<file path="src/rtl/dma_pkg.sv">
// Shared types and constants for the DMA priority resolver.
package dma_pkg;

  localparam int NUM_CH = 4;

  typedef logic [1:0] ch_idx_t;

  typedef enum logic [1:0] {
    IDLE    = 2'd0,
    REQ     = 2'd1,
    SERVICE = 2'd2
  } dma_state_t;

  // Channel that follows the given one in rotating order, wrapping 3 -> 0.
  function automatic ch_idx_t next_ch(input ch_idx_t ch);
    return ch_idx_t'(ch + 2'd1);
  endfunction

endpackage

</file>
<file path="src/rtl/dma_prio_arbiter.sv">
// Combinational picker: scans req_vec starting at prio_ptr and returns the first
// requesting channel as a one-hot grant plus its encoded index.
module dma_prio_arbiter
  import dma_pkg::*;
(
  input  logic [NUM_CH-1:0] req_vec,
  input  ch_idx_t           prio_ptr,
  output logic [NUM_CH-1:0] grant,
  output ch_idx_t           grant_idx
);

  logic found;

  // NOTE: every output gets a default before the search loop, so no path leaves
  // a value unassigned and no latch is inferred.
  always_comb begin
    grant     = '0;
    grant_idx = '0;
    found     = 1'b0;
    for (int i = 0; i < NUM_CH; i++) begin : scan
      ch_idx_t cand;
      cand = ch_idx_t'(prio_ptr + ch_idx_t'(i));
      if (!found && req_vec[cand]) begin
        found           = 1'b1;
        grant_idx       = cand;
        grant[cand]     = 1'b1;
      end
    end
  end

endmodule

</file>
<file path="src/rtl/dma_priority_resolver.sv">
// DMA channel priority resolver: IDLE/REQ/SERVICE handshake with timing control.
// Define DMA_ROTATE_PRIO_EN to build the rotating-priority pointer (rotateEn selects mode).
module dma_priority_resolver
  import dma_pkg::*;
(
  input  logic        CLK,
  input  logic        RESET,
  input  logic [3:0]  DREQ,
  input  logic        dreqSenseLow,
  input  logic        dackSenseHigh,
  input  logic        ctrlDisable,
  input  logic        rotateEn,
  input  logic [3:0]  maskReg,
  input  logic [3:0]  swReq,
  input  logic        hrq,
  input  logic        validDACK,
  input  logic        svcDone,
  output logic        VALID_DREQ0,
  output logic        VALID_DREQ1,
  output logic        VALID_DREQ2,
  output logic        VALID_DREQ3,
  output logic [3:0]  DACK,
  output logic [1:0]  activeCh
);

  logic [NUM_CH-1:0] req_vec;
  logic [NUM_CH-1:0] arb_grant;
  ch_idx_t           arb_idx;
  ch_idx_t           arb_ptr;
  ch_idx_t           win_ch;
  dma_state_t        state;
  logic [NUM_CH-1:0] valid_q;
  logic [NUM_CH-1:0] dack_q;
  logic              svc_end;

  assign req_vec = ((DREQ ^ {NUM_CH{dreqSenseLow}}) & ~maskReg) | swReq;
  assign svc_end = (state == SERVICE) && svcDone;

  dma_prio_arbiter u_arbiter (
    .req_vec   (req_vec),
    .prio_ptr  (arb_ptr),
    .grant     (arb_grant),
    .grant_idx (arb_idx)
  );

`ifdef DMA_ROTATE_PRIO_EN
  ch_idx_t prio_ptr;

  // Pointer always tracks the channel after the last one served; rotateEn only
  // decides at arbitration time whether it is honoured.
  always_ff @(posedge CLK or negedge RESET) begin
    if (!RESET) begin
      prio_ptr <= '0;
    end else if (svc_end) begin
      prio_ptr <= next_ch(win_ch);
    end
  end

  assign arb_ptr = rotateEn ? prio_ptr : '0;
`else
  logic unused_rotate_en;

  assign unused_rotate_en = rotateEn;
  assign arb_ptr          = '0;
`endif

  // NOTE: sequential state uses non-blocking assignments so every register
  // samples the pre-edge values regardless of statement order.
  always_ff @(posedge CLK or negedge RESET) begin
    if (!RESET) begin
      state   <= IDLE;
      win_ch  <= '0;
      valid_q <= '0;
      dack_q  <= '0;
    end else begin
      case (state)
        IDLE: begin
          if ((|req_vec) && !ctrlDisable) begin
            state   <= REQ;
            win_ch  <= arb_idx;
            valid_q <= arb_grant;
          end
        end
        REQ: begin
          // Winner stays latched; only its own request or the handshake matter here.
          if (hrq && validDACK) begin
            state  <= SERVICE;
            dack_q <= valid_q;
          end else if (!req_vec[win_ch] && !hrq) begin
            state   <= IDLE;
            valid_q <= '0;
          end
        end
        SERVICE: begin
          if (svcDone) begin
            state   <= IDLE;
            valid_q <= '0;
            dack_q  <= '0;
          end
        end
        default: begin
          state   <= IDLE;
          valid_q <= '0;
          dack_q  <= '0;
        end
      endcase
    end
  end

  assign VALID_DREQ0 = valid_q[0];
  assign VALID_DREQ1 = valid_q[1];
  assign VALID_DREQ2 = valid_q[2];
  assign VALID_DREQ3 = valid_q[3];

  // Inactive bits sit at the inverse of dackSenseHigh.
  assign DACK     = dack_q ^ {NUM_CH{~dackSenseHigh}};
  assign activeCh = win_ch;

endmodule
</file>
<file path="config.mk">
export PLATFORM = asap7
export DESIGN_NAME = dma_priority_resolver
export DESIGN_NICKNAME = d
export VERILOG_FILES = /design/src/rtl/dma_pkg.sv /design/src/rtl/dma_prio_arbiter.sv /design/src/rtl/dma_priority_resolver.sv
export SDC_FILE = /design/constraint.sdc
export NUM_CORES = 1
export LEC_CHECK = 0
export BUFFER_PORTS_ARGS = -buffer_cell BUFx4_ASAP7_75t_R
export CORE_ASPECT_RATIO = 2
export CORE_MARGIN = 2.5
export CORE_UTILIZATION = 29
export CORNER = BC
export CTS_BUF_LIST = BUFx4_ASAP7_75t_R BUFx8_ASAP7_75t_R BUFx16f_ASAP7_75t_R
export DETAILED_ROUTE_END_ITERATION = 12
export PLACE_DENSITY = 0.6
export SLEW_MARGIN = 20
export SYNTH_ARGS = -nofsm -noshare
export SYNTH_HDL_FRONTEND = slang
export SYNTH_SLANG_ARGS = --single-unit
export TNS_END_PERCENT = 50
</file>
<file path="constraint.sdc">
# times in ps, capacitances in fF
create_clock -name CLK -period 230 [get_ports CLK]
set_clock_uncertainty 10 [all_clocks]
set_input_delay 11.5 -clock CLK [delete_from_list [all_inputs] [get_ports CLK]]
set_output_delay 11.5 -clock CLK [all_outputs]
set_load 2 [all_outputs]
</file>
=== Word level (Yosys, flattened, before mapping) ===
Index checks and enable logic that the tools add are counted.

* Register bits after elaboration: 12
* Output and inout bits: 10
* Word-level logic and storage cells: 62

* Magnitude comparators: 1
* Equal/unequal tests: 8
* Mux-type cells: 24
* Bitwise gates (word level): 7
* Reduce and logical (&&, ||, !) cells: 18

{| class="wikitable"
|+ Operators with widths
! cell !! count
|-
| 4-bit two-way mux || 6
|-
| 4-bit case mux with 3 select lines || 2
|-
| 2-bit two-way mux || 7
|-
| 2-bit != test (second input constant) || 5
|-
| 4-bit XOR || 2
|-
| 1-bit logical AND || 6
|-
| 1-bit logical NOT || 6
|-
| 1-bit two-way mux || 6
|-
| 2-bit case mux with 3 select lines || 1
|-
| 3-bit AND reduction || 2
|-
| 4-bit AND || 1
|-
| 4-bit NOT || 1
|-
| 4-bit OR || 1
|-
| 4-bit AND reduction || 1
|-
| 4-bit OR reduction || 1
|-
| 2-bit by 3-bit < comparator with 1-bit output (second input constant) || 1
|-
| 3-bit two-way mux || 1
|-
| 3-bit != test (second input constant) || 1
|-
| 1-bit binary-select mux with 2-bit select || 1
|-
| 2-bit by 1-bit equality test with 1-bit output (second input constant) || 1
|-
| 2-bit equality test (second input constant) || 1
|-
| 2-bit logical NOT || 1
|-
| 1-bit NOT || 2
|-
| 2-bit AND reduction || 1
|}

=== Longest topological paths before layout ===
Gate-level depths: netlist of the first run.

* Depth in word-level cells: 15
* Mapped depth: 6

=== Modules after synthesis ===
A second synthesis of the first run with hierarchy kept.

* Cells, all modules: 120
* Area, all modules: 15.746 um^2

{| class="wikitable"
|+ By module, submodules not included
! module !! instances !! cells an instance !! area each (um^2)
|-
| dma_priority_resolver || 1 || 88 || 12.247
|-
| dma_prio_arbiter || 1 || 32 || 3.499
|}

=== Worst setup path before layout of the first run ===
Ideal clock, no wire load.

* Kind: reg-to-reg
* Start point: register state[0]
* End point: register dack_q[0]
* Library setup time: 15.3 ps
* Arrival time: 149.5 ps
* Slack: 55.2 ps
* Stages on the path, launching flop included: 7
* Buffers on the path: 0
* Clock period less this slack: 174.8 ps
* Cell sequence: DFFASRHQNx1 INVx1 NOR3x1 OR2x2 AO21x1 OR3x1 OAI21x1

* Cells in the longest elaborated chain, start to end: 3
* Elaborated cells between the ends (all ways): 8

{| class="wikitable"
|+ RTL lines
! what !! RTL line !! source
|-
| start, declared || dma_priority_resolver.sv:31 || <nowiki>dma_state_t state;</nowiki>
|-
| start signal, assigned || dma_priority_resolver.sv:71 || <nowiki>state <= IDLE;</nowiki>
|-
| start signal, assigned || dma_priority_resolver.sv:79 || <nowiki>state <= REQ;</nowiki>
|-
| start signal, assigned || dma_priority_resolver.sv:87 || <nowiki>state <= SERVICE;</nowiki>
|-
| 2-bit by 1-bit equality test with 1-bit output, or another cell as far along || dma_priority_resolver.sv:76 || <nowiki>case (state)</nowiki>
|-
| 2-bit != test (no line) or 1-bit NOT (tied branches) || -- ||
|-
| 3-bit AND reduction (no line) || -- ||
|-
| end signal, assigned || dma_priority_resolver.sv:88 || <nowiki>dack_q <= valid_q;</nowiki>
|-
| end, declared || dma_priority_resolver.sv:33 || <nowiki>logic [NUM_CH-1:0] dack_q;</nowiki>
|}

Parallel ways exist; a longest one is shown, timed or not.
A chain may end at the register's enable or synchronous reset.

=== Worst setup path in the final report of the first run ===
* Start point: register state[0]
* End point: register dack_q[2]

Same word-level chain as after synthesis.

==> results of run 1 <==
## sequential cells by signal (all words and copies together) (netlist names)
name      count
activeCh      2
dack_q        4
state         2
valid_q       4
## power by group
group          switching [mW]  total [mW]  internal, mW
Sequential             0.0212       0.114        0.0926
Clock                  0.0244      0.0556        0.0312
Combinational           0.104       0.220         0.116
## timing repair
item / CTS / global route
endpoints found under the hold margin: 14 / 0
hold buffers: 5 / 0
resized for setup: 0 / 0
## layout by cell type (no fill, tap or decap), types with 4 or more instances in the layout
master	Yosys	layout
OR3x1	6	6
DFFASRHQNx1	12	12
BUFx4	0	32
XOR2x2	8	8
INVx1	17	17
AND3x1	5	5
NAND2x1	4	4
TIEHIx1	1	12
BUFx2	0	5
AO21x1	10	10
OAI21x1	4	4
## cell type report
cell class | instances | area (µm²)
clock buffer | 3 | 0.306
fill | 212 | 20.7
inverter | 17 | 0.744
multi-input combinational | 58 | 6.27
sequential | 12 | 4.55
tap | 64 | 1.87
tie | 12 | 0.525
timing repair buffer | 34 | 3.32
## layer usage
layer / part of all wire [%] / global-route usage [%]
M4: 18 / 2.70
M6: 0 / 0
M5: 3.9 / 1.33
M3: 48 / 5.33
M2: 29 / 4.10
M7: 0 / 0
## cell usage after synthesis (all sizes together)
cell	count
AND2	3
OR3	6
AOI21	1
AO22	1
NOR2	3
AO32	3
NOR3	1
AND3	5
OAI21	4
OA22	1
OA21	1
INV	17
OR2	3
NAND2	4
XOR2	8
AO21	12
DFFASRHQN	12
AO31	1
OR4	1
TIEHI	1
## through the flow
stage	hold WS (ps)	worst slack (ps)	instances	area, µm²	util [%]
after floorplan	-15.4	55.2	99	12.1	-
after global placement	11.2	45.0	192	16.9	44.2
after detailed placement	11.1	44.0	192	16.9	44.2
after CTS	3.91	42.4	200	17.6	46.0
after global routing	4.72	35.8	200	17.6	46.0
final	4.33	41.5	200	17.6	46.0
## worst max-delay path by stage
stage,startpoint,to,slack (ps),cells past startpoint
after floorplan,state[0],dack_q[0],55,6
after global placement,state[0],dack_q[2],45,6
after detailed placement,dreqSenseLow,valid_q[3],44,7
after CTS,state[0],dack_q[2],42,6
after global routing,state[0],dack_q[1],36,6
final,state[0],dack_q[2],41,6
## worst reg2reg max path, stage by stage, from the launching register on
cell,delay [ps]
DFFASRHQNx1,43
INVx1,21
NOR3x1,22
OR2x2,24
AO21x1,24
OR3x1,25
OAI21x1,6
## kinds of logic after synthesis
family,Yosys count,share of synthesized area [%]
other,1,0.377
AO/OA/AOI/OAI,24,22.6
AND/OR/NAND/NOR,26,20.4
XOR/XNOR,8,11.1
flip-flops,12,39.2
buffers and inverters,17,6.41
==> results.py, run 1 <==
metrics = {
    "global_route": {
        "overflow": 0,
        "track_usage_pct": 2.72,
        "grt_pass1_wl_um": 445,
        "grt_max_degree": 13,
        "grt_pass1_vias": 916,
    },
    "clock_network": {
        "worstSkewPairLatency_ps": 36,
        "clk_pin_slew_ps": 12,
        "htreeDepth": 1,
        "cts_max_path_buffers": 2,
        "clock_sinks": 12,
        "cts_made_buffers": 3,
        "clockRootBuffer": "BUFx4",
        "cts_tree": "done",
        "post-cts-setup-buffer-count": 0,
    },
    "timing": {
        "fin_crit_sh_pct": 82.0,
        "setup_viol": 0,
        "maxSlewHeadroom_pct": 86.4,
        "period_needed_ps": 189,
        "max_freq_mhz": 5300,
        "grt_setup_unrepaired": "no",
        "setup-tns-final_ps": 0,
        "finalHoldViolations": 0,
        "final_max_slew_viol_count": 0,
        "worstMarginPinSlew_ps": 43.7,
    },
    "floorplan": {
        "io-pin-count": 31,
        "die_y_um": 13.9,
        "start_util_pct": 30.3,
        "row_count": 32,
        "coreArea_um2": 38.3,
        "die_w_um": 9.47,
        "die_area_um2": 132,
    },
    "yosys": {
        "syn-instance-count": 88,
        "ys_seq_area_share_pct": 39.2,
        "yosys_warnings": 1,
        "netlist_area_um2": 11.6,
        "synth_area_leader_cell": "DFFASRHQNx1",
        "ys_ff_latch": 12,
        "synth_cell_type_count": 21,
        "synth_top_area_share_pct": 39.2,
        "netlist_top_cells_area": "DFFASRHQNx1 (39%), XOR2x2 (11%), AO21x1 (7.5%)",
        "syn_avg_cell_area_um2": 0.132,
    },
    "layout": {
        "nNetsFinal": 159,
        "diodes": 0,
        "drive_above_1_share_pct": 41.2,
        "syn_to_final_growth_pct": 51.5,
    },
    "power": {
        "power.total_mw": 0.389,
        "power_density_mw_per_mm2": 22100,
        "p_leak_nw": 8.81,
        "ir_worst_vdd_mv": 5.12,
    },
    "worst_setup_path": {
        "crit_family": "simple AND/OR/NAND/NOR gates",
        "critPathBufInv": 1,
        "critPathArrivalTime_ps": 200,
        "reg2reg_from": "state[0]",
        "crit_fanout": 5,
        "reg2reg_depth": 6,
        "max_stage_delay_ps": 43,
        "critPathRequiredTime_ps": 242,
        "r2r_slack_ps": 41,
        "r2r_end": "dack_q[2]",
        "cp_cell_sequence": "INVx1 > NOR3x1 > OR2x2 > AO21x1 > OR3x1 > OAI21x1",
        "path_class": "reg -> reg",
        "crit_slowest_cell": "DFFASRHQNx1",
        "cp-end-kind": "register",
        "worstSetupStartpointType": "register",
    },
    "routing": {
        "dr_wl_m4_um": 51,
        "wl_per_cell_um": 1.43,
        "m2_length_um": 84,
        "vias_per_cell": 4.55,
        "drtPass1Iterations": 2,
        "final_antenna_net_count": 0,
        "first_iter_violations": 23,
        "finalWirelength_um": 285,
        "m3_length_um": 138,
        "drc": 0,
        "vias": 909,
    },
    "placed_design": {
        "io_buffers": 29,
        "gp_congestion": 0.472,
        "dp_hpwl_um": 260,
    },
    "run_status": {
        "status": "completed",
    },
    "hold_path": {
        "hold-path-cell-count": 4,
        "min_to": "state[1]",
        "hold_class": "in -> reg",
        "min_from": "validDACK",
    },
    "flow_run": {
        "drv_cap": 0,
    },
}
No activity file was read; power rests on OpenSTA's default activity.
==> run 2, diff against run 1 <==
--- a/config.mk
+++ b/config.mk
@@ -12,7 +12,7 @@
 export CORNER = BC
 export CTS_BUF_LIST = BUFx4_ASAP7_75t_R BUFx8_ASAP7_75t_R BUFx16f_ASAP7_75t_R
 export DETAILED_ROUTE_END_ITERATION = 12
-export PLACE_DENSITY = 0.6
+export PLACE_DENSITY = 0.62
 export SLEW_MARGIN = 20
 export SYNTH_ARGS = -nofsm -noshare
 export SYNTH_HDL_FRONTEND = slang
==> constraint.sdc (replaced) <==
# times in ps, capacitances in fF
create_clock -name CLK -period 150 [get_ports CLK]
set_clock_uncertainty 10 [all_clocks]
set_input_delay 7.5 -clock CLK [delete_from_list [all_inputs] [get_ports CLK]]
set_output_delay 7.5 -clock CLK [all_outputs]
set_load 2 [all_outputs]
==> run 2 against run 1 <==
  * The run now ends with negative setup slack unresolved
  * Die area stayed put
  * Cell area is 10% higher
  * Final cell count is 7.5% higher
  * Hold slack worse by 2.4 ps
  * Sequential power is 51% higher
  * Clock power is 110% higher
  * Power is 88% higher
  * Clock-buffer cell count is 1 higher
  * Via count is 5.6% higher
  * Register-to-register slack worse by 65 ps
  * Largest cell class unchanged
  * Largest power group unchanged
==> results.py, run 2 (synthesis gave the netlist of run 1 again) <==
metrics = {
    "run_status": {
        "status": "finished with violations",
        "violations": "negative setup slack",
    },
    "power": {
        "switching_share_pct": 35.3,
        "comb_power_share_pct": 60.3,
        "power_density_mw_per_mm2": 37800,
        "seq_power_share_pct": 23.6,
        "switchingPower_mw": 0.258,
        "power.total_mw": 0.731,
        "power_frac_clock_pct": 16.2,
        "p_int_mw": 0.473,
        "ir_worst_vdd_mv": 9.43,
        "p_leak_nw": 10.3,
    },
    "clock_network": {
        "clk_pin_slew_ps": 12,
        "clockRootBuffer": "BUFx4",
        "cts_made_buffers": 3,
        "worstSkewPairLatency_ps": 36,
        "clock_sinks": 12,
        "cts_tree": "done",
        "cts_max_path_buffers": 2,
        "htreeDepth": 1,
    },
    "floorplan": {
        "die_area_um2": 132,
        "start_util_pct": 30.3,
        "io-pin-count": 31,
        "row_count": 32,
        "die_y_um": 13.9,
        "die_w_um": 9.47,
        "coreArea_um2": 38.3,
    },
    "worst_setup_path": {
        "worstSetupStartpointType": "register",
        "cp-end-kind": "register",
        "critPathRequiredTime_ps": 163,
        "critPathArrivalTime_ps": 187,
        "path_class": "reg -> reg",
        "crit_fanout": 3,
    },
    "routing": {
        "wl_per_cell_um": 1.39,
        "drtPass1Iterations": 2,
        "vias_per_cell": 4.47,
        "vias": 960,
        "final_antenna_net_count": 0,
        "first_iter_violations": 24,
        "finalWirelength_um": 298,
        "drc": 0,
    },
    "timing": {
        "worstMarginPinSlew_ps": 40.4,
        "final.setup.worst_slack_ps": -23.8,
        "finalHoldViolations": 0,
        "maxSlewHeadroom_pct": 87.4,
        "fin_crit_sh_pct": 116,
        "setup_viol": 10,
        "holdWs_ps": 1.89,
        "period_needed_ps": 174,
        "final_max_slew_viol_count": 0,
        "max_freq_mhz": 5750,
        "grt_setup_unrepaired": "yes",
    },
    "layout": {
        "final_cell_mix": "BUFx4 (30), INVx1 (15), BUFx3 (13)",
        "finish.utilization_pct": 50.6,
        "nNetsFinal": 173,
        "syn_to_final_growth_pct": 66.7,
        "biggestRegsByFlops": "dack_q: 4 flops, valid_q: 4 flops",
        "final_area_um2": 19.3,
        "final_common_cell": "BUFx4",
        "drive_above_1_share_pct": 50.3,
        "diodes": 0,
    },
    "placed_design": {
        "io_buffers": 29,
        "gp_congestion": 0.499,
        "place_area_um2": 18.0,
        "pre_cts_slack_ps": -30.0,
        "dp_hpwl_um": 271,
    },
    "global_route": {
        "grt_pass1_wl_um": 463,
        "top_usage_layer": "M3",
        "overflow": 0,
        "grt_pass1_vias": 978,
        "use_m4_pct": 3.04,
        "grtUsagem3_pct": 6.19,
        "grt_max_degree": 13,
        "track_usage_pct": 2.83,
        "grt.m2_usage_pct": 3.59,
    },
    "flow_run": {
        "drv_cap": 0,
    },
    "hold_path": {
        "hold_class": "in -> async",
    },
}
-- run 2: timing repair --
item	in CTS	in global routing
endpoints found under the setup margin	13	14
gates resized for setup	6	2
endpoints found under the hold margin	14	0
hold buffers	6	0
pin swaps	5	1
setup buffers	1	1
-- run 2: area by class of cell --
cell class              count  area [µm²]
fillers                   224        18.9
multi-input cells          58        6.53
well taps                  64        1.87
inverters                  17       0.773
tie cells                  12       0.525
repair buffers             48        4.62
flip-flops and latches     12        4.55
clock buffers               4       0.481
-- run 2: worst max-delay path, stage by stage, from the launching register on --
cell	delay [ps]
DFFASRHQNx1	47
BUFx3	19
NAND2x1	7
OA22x2	19
AO31x2	17
AO32x1	21
AO32x1	19
-- run 2: routing by layer --
layer / routed length, µm / vias to the layer above
M7: 0 / -
M6: 0 / 0
M5: 9 / 0
M4: 49 / 10
M3: 153 / 43
M2: 86 / 502
M1: - / 405
-- run 2: power groups by stage --
stage | logic (mW) | registers, mW | clock network, mW
after floorplan | 0.244 | 0.176 | 0
after global placement | 0.412 | 0.175 | 0
after detailed placement | 0.414 | 0.176 | 0
after CTS | 0.436 | 0.174 | 0.120
after global routing | 0.461 | 0.175 | 0.124
final | 0.441 | 0.172 | 0.118
-- run 2: final timing paths --
check | slack, ps | depth (start not counted) | endpoint | start
max | -24 | 6 | valid_q[2] | activeCh[0]
min | 2 | 4 | activeCh[1] | RESET
max reg2reg | -24 | 6 | valid_q[2] | activeCh[0]
min reg2reg | 29 | 1 | dack_q[2] | dack_q[2]
max in group asynchronous | 118 | 4 | valid_q[3] | RESET
min in group CLK | 3 | 4 | state[1] | svcDone
-- run 2: stage by stage --
| step | cells | TNS (ps) |
|---|---|---|
| after floorplan | 99 | -170 |
| after global placement | 204 | -186 |
| after detailed placement | 204 | -206 |
| after CTS | 215 | -182 |
| after global routing | 215 | -196 |
| final | 215 | -162 |
==> run 3, diff against run 2 <==
--- a/config.mk
+++ b/config.mk
@@ -6,13 +6,13 @@
 export NUM_CORES = 1
 export LEC_CHECK = 0
 export BUFFER_PORTS_ARGS = -buffer_cell BUFx4_ASAP7_75t_R
-export CORE_ASPECT_RATIO = 2
 export CORE_MARGIN = 2.5
-export CORE_UTILIZATION = 29
+export CORE_UTILIZATION = 45
 export CORNER = BC
 export CTS_BUF_LIST = BUFx4_ASAP7_75t_R BUFx8_ASAP7_75t_R BUFx16f_ASAP7_75t_R
 export DETAILED_ROUTE_END_ITERATION = 12
-export PLACE_DENSITY = 0.62
+export PLACE_DENSITY = 0.84
+export SKIP_CTS_REPAIR_TIMING = 1
 export SLEW_MARGIN = 20
 export SYNTH_ARGS = -nofsm -noshare
 export SYNTH_HDL_FRONTEND = slang
==> run 3 against run 2 <==
  * The run still ends with negative setup slack unresolved
  * Clock power shrank 28%
  * Flip-flop and latch count is the same
  * Cell area shrank 8.3%
  * Critical endpoint unchanged
  * Sequential share of layout area grew 2.1 points
  * Largest power group unchanged
==> results.py, run 3 (synthesis gave the netlist of run 1 again) <==
metrics = {
    "run_status": {
        "status": "finished with violations",
        "violations": "negative setup slack",
    },
    "worst_setup_path": {
        "cp-end-kind": "register",
        "crit_slowest_cell": "DFFASRHQNx1",
        "worstSetupStartpointType": "register",
        "crit_top_cell": "AO32x1",
        "path_class": "reg -> reg",
        "critPathRequiredTime_ps": 172,
        "reg2reg_depth": 6,
        "cp_cell_sequence": "BUFx3 > INVx2 > OR3x1 > AO31x2 > AO32x1 > AO32x1",
        "max_stage_delay_ps": 48,
        "crit_fanout": 3,
        "critPathArrivalTime_ps": 195,
    },
    "global_route": {
        "track_usage_pct": 3.52,
        "overflow": 0,
        "grt_pass1_wl_um": 446,
        "grt_pass1_vias": 955,
        "grt_max_degree": 13,
    },
    "layout": {
        "final_common_cell": "BUFx4",
        "biggestRegsByFlops": "dack_q: 4 flops, valid_q: 4 flops",
        "fin_cells": 182,
        "final_area_um2": 17.7,
        "drive_above_1_share_pct": 47.9,
        "finish.utilization_pct": 72.7,
        "diodes": 0,
        "syn_to_final_growth_pct": 52.9,
        "nNetsFinal": 169,
        "final_cell_mix": "BUFx4 (31), INVx1 (15), DFFASRHQNx1 (12), TIEHIx1 (12), BUFx3 (10)",
    },
    "placed_design": {
        "gp_congestion": 0.487,
        "pre_cts_slack_ps": -26.9,
        "place_area_um2": 17.0,
        "dp.cells": 174,
        "io_buffers": 29,
        "dp_hpwl_um": 263,
    },
    "floorplan": {
        "start_util_pct": 47.6,
        "row_count": 18,
        "die_w_um": 10.1,
        "coreArea_um2": 24.4,
        "die_y_um": 10.1,
        "die_area_um2": 102,
        "io-pin-count": 31,
    },
    "timing": {
        "holdWs_ps": 0.598,
        "finalHoldViolations": 0,
        "period_needed_ps": 173,
        "final_max_slew_viol_count": 0,
        "maxSlewHeadroom_pct": 87.3,
        "setup-tns-final_ps": -173,
        "setup_viol": 11,
        "grt_setup_unrepaired": "yes",
        "final.setup.worst_slack_ps": -23.2,
        "worstMarginPinSlew_ps": 40.5,
        "fin_crit_sh_pct": 115,
        "max_freq_mhz": 5770,
    },
    "hold_path": {
        "hold_class": "in -> reg",
        "hold-path-cell-count": 4,
    },
    "clock_network": {
        "cts_max_path_buffers": 2,
        "cts_made_buffers": 3,
        "worstSkewPairLatency_ps": 36,
        "cts_tree": "done",
        "clk_pin_slew_ps": 12,
        "clock_sinks": 12,
        "htreeDepth": 1,
        "clockRootBuffer": "BUFx4",
    },
    "routing": {
        "wl_per_cell_um": 1.59,
        "drc": 0,
        "drtPass1Iterations": 2,
        "vias_per_cell": 5.35,
        "vias": 974,
        "finalWirelength_um": 290,
        "final_antenna_net_count": 0,
        "first_iter_violations": 8,
    },
    "flow_run": {
        "drv_cap": 0,
    },
    "power": {
        "power_density_mw_per_mm2": 37500,
        "power.total_mw": 0.665,
        "ir_worst_vdd_mv": 14.1,
        "p_leak_nw": 9.71,
    },
}
run 3: cell count changes in the layout (fill, tap and decap cells not counted):
cell and change:
BUFx3 -3, AND3x2 +1, AND3x4 -1, BUFx2 -1, BUFx4 +1, BUFx6f -1, BUFx8 -1, NOR3x1 +1
NOR3x2 -1
run 3: area by class of cell:
type / instances / area [µm²]
inverter: 17 / 0.773
clock buffer: 3 / 0.306
fill: 152 / 6.66
tie: 12 / 0.525
sequential: 12 / 4.55
timing repair buffer: 44 / 4.24
tap: 36 / 1.05
multi-input combinational: 58 / 6.30
run 3: report_power, final:
| part | leakage, nW | switching [mW] | internal (mW) |
|---|---|---|---|
| registers | 1.27 | 0.0306 | 0.142 |
| logic | 8.21 | 0.178 | 0.230 |
| clock network | 0.228 | 0.0371 | 0.0478 |
run 3: worst paths after layout:
kind | from | slack, ps | to
max reg2reg | activeCh[0] | -23 | valid_q[2]
min reg2reg | dack_q[2] | 30 | dack_q[2]
max | activeCh[0] | -23 | valid_q[2]
min | validDACK | 0.6 | state[1]
max in group asynchronous | RESET | 117 | valid_q[2]
min in group asynchronous | RESET | 2 | dack_q[0]
run 3: critical path, delay by kind of cell, from the launching register on:
family	cells	cell delay, ps
AOI/OAI and AO/OA	3	64
buffers and inverters	2	25
DFF	1	48
and+or+nand+nor	1	21
run 3: routing by layer:
layer  global-route usage, %  share of wire [%]  routed length [µm]
M2                      5.24                 31                  89
M3                      7.31                 47                 135
M4                      3.97                 20                  57
M5                     0.770                2.4                   7
M6                         0                  0                   0
M7                         0                  0                   0
